[src/rtl/hazard_fwd_unit.sv]
// Hazard detection and operand forwarding over a DEPTH-entry write-intent scoreboard.
// Optional feature: define ZERO_REG_EN to make register 0 read as zero and never be written.
module hazard_fwd_unit #(
  parameter int DBITS = 16,
  parameter int RBITS = 3,
  parameter int DEPTH = 2
) (
  input  logic                   i_clk,
  input  logic                   i_reset,
  input  logic                   i_id_valid,
  input  logic [RBITS-1:0]       i_id_rs1,
  input  logic [RBITS-1:0]       i_id_rs2,
  input  logic                   i_id_use1,
  input  logic                   i_id_use2,
  input  logic                   i_id_wr,
  input  logic [RBITS-1:0]       i_id_wdst,
  input  logic                   i_id_isload,
  input  logic                   i_br_taken,
  input  logic [DBITS-1:0]       i_reg_out1,
  input  logic [DBITS-1:0]       i_reg_out2,
  input  logic [DEPTH*DBITS-1:0] i_stage_val,
  output logic [DBITS-1:0]       o_oper1,
  output logic [DBITS-1:0]       o_oper2,
  output logic                   o_fwd1_hit,
  output logic                   o_fwd2_hit,
  output logic                   o_stall,
  output logic                   o_wb_we,
  output logic [RBITS-1:0]       o_wb_dst,
  output logic [15:0]            o_stall_cnt
);

  logic [DEPTH-1:0] r_v;
  logic [DEPTH-1:0] r_wr;
  logic [DEPTH-1:0] r_ld;
  logic [RBITS-1:0] r_dst [DEPTH];
  logic [15:0]      r_stall_cnt;

  logic             w_m1, w_m2;
  logic             w_k0_1, w_k0_2;
  logic [DBITS-1:0] w_fv1, w_fv2;
  logic             w_z1, w_z2;
  logic             w_dst_ok;
  logic             w_lu1, w_lu2;
  logic             w_stall;

`ifdef ZERO_REG_EN
  assign w_z1     = (i_id_rs1 == '0);
  assign w_z2     = (i_id_rs2 == '0);
  assign w_dst_ok = (i_id_wdst != '0);
`else
  assign w_z1     = 1'b0;
  assign w_z2     = 1'b0;
  assign w_dst_ok = 1'b1;
`endif

  // Scan oldest to youngest so the lowest-index (youngest) match is the one kept.
  always_comb begin
    w_m1   = 1'b0;
    w_m2   = 1'b0;
    w_k0_1 = 1'b0;
    w_k0_2 = 1'b0;
    w_fv1  = '0;
    w_fv2  = '0;
    for (int k = DEPTH - 1; k >= 0; k--) begin
      if (r_v[k] && r_wr[k] && (r_dst[k] == i_id_rs1) && i_id_use1) begin
        w_m1   = 1'b1;
        w_k0_1 = (k == 0);
        w_fv1  = i_stage_val[k*DBITS +: DBITS];
      end
      if (r_v[k] && r_wr[k] && (r_dst[k] == i_id_rs2) && i_id_use2) begin
        w_m2   = 1'b1;
        w_k0_2 = (k == 0);
        w_fv2  = i_stage_val[k*DBITS +: DBITS];
      end
    end
  end

  // Load data is not available in EX, so a youngest-match load in entry 0 cannot forward.
  assign w_lu1   = w_m1 && w_k0_1 && r_ld[0] && !w_z1;
  assign w_lu2   = w_m2 && w_k0_2 && r_ld[0] && !w_z2;
  assign w_stall = i_id_valid && !i_br_taken && (w_lu1 || w_lu2);

  always_comb begin
    o_oper1    = i_reg_out1;
    o_fwd1_hit = 1'b0;
    if (w_z1) begin
      o_oper1 = '0;
    end else if (w_m1 && !w_lu1) begin
      o_oper1    = w_fv1;
      o_fwd1_hit = 1'b1;
    end
  end

  always_comb begin
    o_oper2    = i_reg_out2;
    o_fwd2_hit = 1'b0;
    if (w_z2) begin
      o_oper2 = '0;
    end else if (w_m2 && !w_lu2) begin
      o_oper2    = w_fv2;
      o_fwd2_hit = 1'b1;
    end
  end

  always_ff @(posedge i_clk) begin
    if (i_reset) begin
      r_v         <= '0;
      r_wr        <= '0;
      r_ld        <= '0;
      r_stall_cnt <= '0;
      for (int k = 0; k < DEPTH; k++) begin
        r_dst[k] <= '0;
      end
    end else begin
      for (int k = 1; k < DEPTH; k++) begin
        r_v[k]   <= r_v[k-1];
        r_wr[k]  <= r_wr[k-1];
        r_ld[k]  <= r_ld[k-1];
        r_dst[k] <= r_dst[k-1];
      end
      r_v[0]   <= i_id_valid && !w_stall && !i_br_taken;
      r_wr[0]  <= i_id_wr && w_dst_ok;
      r_ld[0]  <= i_id_isload;
      r_dst[0] <= i_id_wdst;
      if (w_stall && (r_stall_cnt != 16'hFFFF)) begin
        r_stall_cnt <= r_stall_cnt + 16'd1;
      end
    end
  end

  assign o_stall     = w_stall;
  assign o_wb_we     = r_v[DEPTH-1] && r_wr[DEPTH-1];
  assign o_wb_dst    = r_dst[DEPTH-1];
  assign o_stall_cnt = r_stall_cnt;

endmodule
[config.mk]
export PLATFORM = asap7
export DESIGN_NAME = hazard_fwd_unit
export DESIGN_NICKNAME = d
export VERILOG_FILES = /design/src/rtl/hazard_fwd_unit.sv
export SDC_FILE = /design/constraint.sdc
export NUM_CORES = 1
export LEC_CHECK = 0
export CAP_MARGIN = 20
export CELL_PAD_IN_SITES_DETAIL_PLACEMENT = 0
export CELL_PAD_IN_SITES_GLOBAL_PLACEMENT = 2
export CORE_MARGIN = 2
export CORE_UTILIZATION = 37
export CORNER = TC
export CTS_BUF_LIST = BUFx16f_ASAP7_75t_R
export DETAILED_ROUTE_END_ITERATION = 10
export DONT_BUFFER_PORTS = 1
export PLACE_DENSITY = 0.91
export SYNTH_ARGS = -nofsm -noshare
export SYNTH_HDL_FRONTEND = slang
export SYNTH_SLANG_ARGS = --single-unit
export TNS_END_PERCENT = 20
[constraint.sdc]
# times in ps, capacitances in fF
create_clock -name i_clk -period 480 [get_ports i_clk]
set_clock_uncertainty 10 [all_clocks]
set_input_delay 96 -clock i_clk [delete_from_list [all_inputs] [get_ports i_clk]]
set_output_delay 96 -clock i_clk [all_outputs]
set_load 10 [all_outputs]
==> results.toml, run 1 <==
[clock_tree]
clk_path_buf_depth = 2
root_buffer = "BUFx16f"
cts_hold_buf = 0
clock_latency_ps = 38
htree_levels = 1
cts_buffers = 3
cts_sinks = 27
clk_pin_slew_ps = 12
cts_tree = "done"

[route]
detail_route.wirelength_um = 971
num_vias = 2725
drc_errors = 0
first_pass_iters = 6
viasPerCell = 7.92
drt_iter0_drc = 92
final_antenna_net_count = 0
detail_route.wl_per_cell_um = 2.82

[logic_synthesis]
avgSynthCellArea_sq_um = 0.124
netlist_instances = 286
synth_simple_gate_area_share_pct = 28.8
async_reset_ff_share_pct = 0
yosysWarnings = 1
netlist_area_sq_um = 35.4
synth_seq_cells = 27
synth_top_area_cell = "DFFHQNx1"
synth_most_common_cell = "AND2x2"
synth_compound_area_share_pct = 31.0
synth_cell_types = 35
synth_xor_area_share_pct = 8.25
synthDominantCellAreaShare_pct = 22.3
syn_nets = 367
synth_fa_ha_area_share_pct = 0
synthTopCellsByCount = "38 x AND2x2, 33 x OA21x2, 32 x AO221x1"
synth_comb_area_leader = "compound AO/OA/AOI/OAI gates"
yosysSeqAreaShare_pct = 22.3
synth_flop_cell = "DFFHQNx1"
synth_area_leaders = "DFFHQNx1 22%, AO221x1 13%, OA21x2 9.5%"

[timing]
slew_violations = 0
finalHoldViolCount = 0
rsz0062_at_grt = "false"
setup_tns_ps = 0
setup_viol = 0
layout_min_cycle_time_ps = 465
max_freq_ghz = 2.15
worst_pin_slew_ps = 127
timing.slew.headroom_pct = 60.3
period_share_pct = 97.0

[power]
p_leak_nw = 31.7
finalPower_mw = 0.174
peakVddDrop_mv = 1.98
p_per_area_nw_per_um2 = 4690

[setup_path]
r2r-end = "o_stall_cnt[5]$_SDFFE_PP0P_"
crit_fanout = 17
worstPathArrival_ps = 359
critPathLaunch = "r_dst[0][2]$_SDFF_PP0_"
critPathRequiredTime_ps = 374
cp-start-kind = "register"
crit_type = "reg -> out"
r2r_setup_slack_ps = 76
worstReg2RegStart = "r_dst[0][1]$_SDFF_PP0_"
rr_worst_depth = 6
worstSetupEndpointType = "output port"

[grt]
first_global_vias = 2523
busiest_layer = "M2"
gr-total-overflow = 0
grt_pass1_wl_um = 1430
grt_max_degree = 20
use_m2_pct = 11.2
grt.m3_usage_pct = 9.67
use_m4_pct = 3.90
grt_use_total_pct = 5.76

[placement]
hpwl_um = 796
port_buffers = 0
gp_congestion = 0.564

[floorplanning]
dieArea_sq_um = 190
start_util_pct = 38.5
pin_count = 136
num_rows = 35
core_region_area_sq_um = 91.9
die_h_um = 13.8
die_w_um = 13.8

[min_path]
min_path_cells = 1
whs_endpoint = "o_stall_cnt[11]$_SDFFE_PP0P_"
hp-start = "i_reset"
hp-class = "in -> reg"

[final_layout]
drive_gt1_share_pct = 44.2
diodes = 0
fin_nets = 356
area_growth_syn_to_layout_pct = 4.95

[outcome]
status = "completed"

[run]
max_cap_violations = 0
timing repair:
action	in CTS	in global routing
endpoints found under the setup margin	32	33
setup buffers	2	1
hold endpoints to repair	0	0
gates resized for setup	1	3
pin swaps	2	1
sequential cells by signal, summed over array words and instances (netlist names):
name / cells
o_stall_cnt: 16
r_dst: 6
r_ld: 1
r_v: 2
r_wr: 2
power breakdown:
group / leakage [nW] / switching [mW] / total, mW / internal [mW]
Combinational: 24.1 / 0.0226 / 0.0372 / 0.0145
Sequential: 5.98 / 0.00185 / 0.0700 / 0.0682
Clock: 1.56 / 0.0231 / 0.0669 / 0.0438
Total: 31.7 / 0.0476 / 0.174 / 0.126
critical path, stage by stage (launching register included):
cell and delay [ps]:
DFFHQNx1 75, XOR2x2 40, AND5x1 34, OR4x2 70, NAND2x2 21, BUFx6f 26, OA21x2 46
cells by family (layout without fill, tap and decap cells):
| family | count (synthesis) | after routing |
|---|---|---|
| AND/OR/NAND/NOR | 106 | 106 |
| AO/OA/AOI/OAI | 85 | 85 |
| flip-flops | 27 | 27 |
| XOR/XNOR | 18 | 18 |
| buffers and inverters | 50 | 38 |
cell usage in the layout (no fill, tap or decap), drive strengths merged, types with 4 or more instances in the layout:
| master | count |
|---|---|
| BUF | 10 |
| XNOR2 | 12 |
| OA21 | 33 |
| AND3 | 8 |
| AND2 | 38 |
| OR5 | 4 |
| NAND2 | 4 |
| DFFHQN | 27 |
| AO221 | 32 |
| XOR2 | 6 |
| OR4 | 14 |
| AO31 | 5 |
| OR3 | 9 |
| NOR2 | 16 |
| INV | 28 |
| AND5 | 8 |
| AO21 | 8 |
worst max path at each step:
stage,cells past startpoint,slack (ps),end
final,6,15,o_oper1[14]
after global placement,5,6,o_oper2[0]
after floorplan,6,29,o_oper2[10]
after global routing,6,4,o_oper2[2]
after CTS,5,2,o_oper1[9]
after detailed placement,5,5,o_oper2[0]
final cells by class:
type	count	area (sq um)
Fill cell	463	54.7
Multi-Input combinational cell	209	24.2
Sequential cell	27	7.87
Tap cell	70	2.04
Inverter	27	1.22
Clock buffer	3	0.962
Timing Repair Buffer	7	0.787
Clock inverter	1	0.0437
routing by layer:
| metal | part of all wire (%) | routed length [um] |
|---|---|---|
| M7 | 0 | 0 |
| M6 | 0 | 0 |
| M5 | 12 | 114 |
| M4 | 15 | 145 |
| M3 | 39 | 383 |
| M2 | 34 | 328 |
per-stage QoR:
step	worst slack, ps	area (sq um)	std cells	hold WS (ps)	utilization [%]
CTS	2.08	36.9	343	42.6	40.2
global route	3.90	37.1	344	42.9	40.4
finish	14.5	37.1	344	44.2	40.4
global placement	5.76	35.6	337	47.1	38.7
detailed placement	4.98	35.6	337	48.8	38.7
floorplan	28.9	35.4	286	46.5	-
(Power assumes the default switching activity.)
==> inputs of run 2 (changes only) <==
- clock period: 480 -> 520 ps (I/O delays scaled with it)
==> results.toml, run 2 (synthesized netlist as in run 1, its figures left out) <==
[outcome]
status = "completed"

[final_layout]
layout_commonest_cell = "AND2x2"
area_growth_syn_to_layout_pct = 4.13
drive_gt1_share_pct = 42.9
diodes = 0
layoutNonFillerInstCount = 343
fin_nets = 355
largest_register_ffs = 16
multiInputGateArea_sq_um = 24.1
layout_common_cells = "38 x AND2x2, 33 x OA21x2, 32 x AO221x1"
fill_cells = 489
layout.area.seq_sq_um = 7.87

[setup_path]
worstPathArrival_ps = 387
worstReg2RegStart = "r_dst[0][1]$_SDFF_PP0_"
r2r_setup_slack_ps = 129
crit_fanout = 17
r2r-end = "o_stall_cnt[10]$_SDFFE_PP0P_"
slowest_delay_ps = 75
cp-start-kind = "register"
worstSetupEndpointType = "output port"
path_cells = "XOR2x2 > AND5x1 > BUFx3 > NAND2x1 > NAND2x2 > BUFx6f > OA21x2"
crit_type = "reg -> out"
critPathRequiredTime_ps = 406
cpMaxStageDelayCell = "DFFHQNx1"
rr_worst_depth = 6

[timing]
timing.slew.headroom_pct = 60.7
setup_tns_ps = 0
finalHoldViolCount = 0
worst_pin_slew_ps = 126
setup_slack_ps = 18.5
rsz0062_at_grt = "false"
period_share_pct = 96.4
max_freq_ghz = 1.99
slew_violations = 0
layout_min_cycle_time_ps = 501
setup_viol = 0

[clock_tree]
clk_path_buf_depth = 2
clock_latency_ps = 38
htree_levels = 1
clk_pin_slew_ps = 12
cts_sinks = 27
cts_buffers = 3
root_buffer = "BUFx16f"
cts_tree = "done"
ctsResizeCount = 0

[route]
m3WireLength_um = 394
wl_m2_um = 329
detail_route.wl_per_cell_um = 2.87
first_pass_iters = 5
wl_m4_um = 146
num_vias = 2714
detail_route.wirelength_um = 983
final_antenna_net_count = 0
drc_errors = 0
viasPerCell = 7.91
drt_iter0_drc = 145

[grt]
grt_use_total_pct = 5.83
grt_pass1_wl_um = 1440
gr-total-overflow = 0
grt_max_degree = 20
first_global_vias = 2591

[floorplanning]
die_h_um = 13.8
start_util_pct = 38.5
dieArea_sq_um = 190
core_region_area_sq_um = 91.9
num_rows = 35
pin_count = 136
die_w_um = 13.8

[placement]
place_ws_ps = 27.5
gp_congestion = 0.554
hpwl_um = 810
dpl.cell_count = 338
port_buffers = 0

[run]
max_cap_violations = 0

[power]
p_per_area_nw_per_um2 = 4390
p_leak_nw = 30.9
peakVddDrop_mv = 1.65

[min_path]
hp-class = "reg -> reg"
min_path_cells = 1
whs_endpoint = "r_v[1]$_SDFF_PP0_"
hp-start = "r_v[0]$_SDFF_PP0_"
-- run 2: cell count changes in the layout (fill, tap and decap cells not counted) --
cell / change
OR5x1: +2
INVx1: -1
OR5x2: -2
OR4x1: +1
NAND2x1: +1
INVx2: +1
BUFx6f: -2
OR4x2: -1
BUFx3: +1
NAND2x2: -1
-- run 2: what timing repair did --
item / in CTS / in global routing
setup buffers: 0 / 1
endpoints found under the setup margin: 0 / 17
hold buffers: 0 / 0
-- run 2: worst max-delay path by stage --
| stage | from | end | slack [ps] | depth (start not counted) |
|---|---|---|---|---|
| after floorplan | i_id_rs2[1] | o_oper2[10] | 53 | 6 |
| after global placement | i_id_rs2[2] | o_oper2[7] | 30 | 6 |
| after detailed placement | i_id_rs2[2] | o_oper2[9] | 28 | 6 |
| after CTS | r_dst[0][2]$_SDFF_PP0_ | o_oper2[9] | 4 | 6 |
| after global routing | r_dst[0][2]$_SDFF_PP0_ | o_oper2[7] | 5 | 7 |
| final | r_dst[0][2]$_SDFF_PP0_ | o_oper2[7] | 19 | 7 |
-- run 2: power by group --
part	total, mW	internal [mW]	switching (mW)	leakage (nW)
combinational	0.0343	0.0134	0.0209	23.3
sequential	0.0645	0.0629	0.00165	5.98
clock	0.0630	0.0406	0.0224	1.59
total	0.162	0.117	0.0449	30.9
-- run 2: layer usage --
metal,vias up,global-route usage (%),part of all wire (%)
M1,1020,-,-
M2,1371,11.3,33
M3,249,10.3,40
M4,74,3.51,15
M5,0,3.84,11
M6,0,0,0
M7,-,0,0
-- run 2: critical path: cells and delay by family, from the launching register on --
family,cells,cell delay (ps)
buffers and inverters,2,60
DFF,1,75
AOI/OAI and AO/OA,1,46
xor gates and xnor gates,1,44
and+or+nand+nor,3,116
-- run 2: area by class of cell --
cell class / instances / share of cell area (%)
Timing Repair Buffer: 6 / 1.58
Inverter: 27 / 3.33
Multi-Input combinational cell: 209 / 65.4
Clock inverter: 1 / 0.158
Tap cell: 70 / 5.54
Clock buffer: 3 / 2.61
Sequential cell: 27 / 21.4
-- run 2: through the flow --
stage | total power [mW] | cell area [sq um] | utilization [%] | hold slack (ps)
2_1_floorplan | 0.0999 | 35.4 | - | 46.5
3_3_place_gp | 0.100 | 35.6 | 38.8 | 46.8
3_5_place_dp | 0.101 | 35.6 | 38.8 | 46.9
4_1_cts | 0.162 | 36.7 | 39.9 | 47.3
5_1_grt | 0.165 | 36.8 | 40.1 | 49.5
6_report | 0.162 | 36.8 | 40.1 | 47.4
==> inputs of run 3 (changes only) <==
- CORE_ASPECT_RATIO: not set -> 1.1
- REMOVE_ABC_BUFFERS: not set -> 1
==> results.toml, run 3 (synthesized netlist as in run 1, its figures left out) <==
[clock_tree]
post-cts-setup-buffers = 0
clk_path_buf_depth = 2
cts_tree = "done"
cts_buffers = 3
clock_latency_ps = 38
clk_pin_slew_ps = 12
cts_sinks = 27
root_buffer = "BUFx16f"
ctsResizeCount = 0
htree_levels = 1
cts_hold_buf = 0

[setup_path]
path_buf_inv = 0
worstReg2RegStart = "r_dst[0][1]$_SDFF_PP0_"
r2r-end = "o_stall_cnt[6]$_SDFFE_PP0P_"
crit_fanout = 17
crit_type = "reg -> out"
critPathTopFamily = "simple AND/OR/NAND/NOR gates"
cpMaxStageDelayCell = "DFFHQNx1"
r2r_setup_slack_ps = 130
worstSetupEndpointType = "output port"
rr_worst_depth = 6
critPathLaunch = "r_dst[0][2]$_SDFF_PP0_"
worstPathArrival_ps = 381
slowest_delay_ps = 76
cp-start-kind = "register"
path_cells = "XOR2x2 > AND5x1 > NAND2x1 > NAND2x2 > OA21x2"
cp_num_cells = 5
critPathRequiredTime_ps = 406
crit_end = "o_oper2[15]"

[route]
detail_route.wirelength_um = 991
num_vias = 2752
first_pass_iters = 4
wl_m4_um = 178
wl_m2_um = 348
drt_iter0_drc = 138
drc_errors = 0
final_antenna_net_count = 0
detail_route.wl_per_cell_um = 2.86
viasPerCell = 7.93
m3WireLength_um = 383

[min_path]
hp-class = "reg -> reg"
min_path_cells = 1

[power]
netSwitchingFraction_pct = 27.7
p_per_area_nw_per_um2 = 4390
p_switching_mw = 0.0448
peakVddDrop_mv = 1.82
clkPwrFrac_pct = 38.9
internal-power_mw = 0.117
p_comb_share_pct = 21.1
pwr-share-seq_pct = 39.9
p_leak_nw = 30.7

[grt]
grt_use_total_pct = 5.86
first_global_vias = 2591
gr-total-overflow = 0
grt_max_degree = 20
grt_pass1_wl_um = 1470

[floorplanning]
dieArea_sq_um = 190
num_rows = 37
die_w_um = 13.3
start_util_pct = 38.3
die_h_um = 14.3
pin_count = 136
core_region_area_sq_um = 92.2

[outcome]
status = "completed"

[placement]
hpwl_um = 815
gp_congestion = 0.545
port_buffers = 0

[timing]
timing.slew.headroom_pct = 58.3
layout_min_cycle_time_ps = 495
period_share_pct = 95.1
slew_violations = 0
finalHoldViolCount = 0
hold_ws_ps = 47.2
max_freq_ghz = 2.02
setup_tns_ps = 0
worst_pin_slew_ps = 133
rsz0062_at_grt = "false"
setup_viol = 0

[final_layout]
layout_common_cells = "38 x AND2x2, 33 x OA21x2, 32 x AO221x1"
layout_commonest_cell = "AND2x2"
post-route-util_pct = 40.0
largest_register_ffs = 16
diodes = 0
fill_cells = 484
multiInputGateArea_sq_um = 24.1
layout.area.seq_sq_um = 7.87
fin_nets = 355
area_growth_syn_to_layout_pct = 4.29
drive_gt1_share_pct = 42.9

[run]
max_cap_violations = 0
## run 3: power groups by stage
stage          Clock [mW]  Combinational [mW]  Sequential, mW
6_report           0.0629              0.0342          0.0646
5_1_grt            0.0652              0.0350          0.0646
4_1_cts            0.0635              0.0344          0.0646
3_5_place_dp            0              0.0344          0.0662
3_3_place_gp            0              0.0343          0.0662
2_1_floorplan           0              0.0329          0.0660
## run 3: cell type report
cell class              instances  area share (%)
multi-input cells             209            65.3
well taps                      74            5.85
repair buffers                  6            1.42
flip-flops and latches         27            21.4
clock buffers                   3            2.61
inverters                      27            3.32
clock inverters                 1           0.158
## run 3: per-layer routing
| metal | up-vias | part of all wire, % | track usage (%) |
|---|---|---|---|
| M3 | 269 | 39 | 9.75 |
| M6 | 0 | 0 | 0 |
| M1 | 1020 | - | - |
| M2 | 1404 | 35 | 12.2 |
| M5 | 0 | 8.2 | 2.87 |
| M4 | 59 | 18 | 4.40 |
| M7 | - | 0 | 0 |
## run 3: how the worst min path moves through the flow
stage	from	to	slack, ps
floorplan	r_v[0]$_SDFF_PP0_	r_v[1]$_SDFF_PP0_	45
CTS	r_v[0]$_SDFF_PP0_	r_v[1]$_SDFF_PP0_	48
finish	r_v[0]$_SDFF_PP0_	r_v[1]$_SDFF_PP0_	47
global route	i_reset	o_stall_cnt[15]$_SDFFE_PP0P_	49
global placement	r_v[0]$_SDFF_PP0_	r_v[1]$_SDFF_PP0_	46
detailed placement	r_v[0]$_SDFF_PP0_	r_v[1]$_SDFF_PP0_	49
## run 3: stage by stage
| stage | instance area, sq um | cells | power (mW) | setup WS [ps] |
|---|---|---|---|---|
| 2_1_floorplan | 33.2 | 263 | 0.0988 | 9.96 |
| 3_3_place_gp | 35.9 | 343 | 0.100 | 52.0 |
| 3_5_place_dp | 35.9 | 343 | 0.101 | 50.9 |
| 4_1_cts | 36.9 | 347 | 0.163 | 26.0 |
| 5_1_grt | 36.9 | 347 | 0.165 | 10.5 |
| 6_report | 36.9 | 347 | 0.162 | 25.4 |
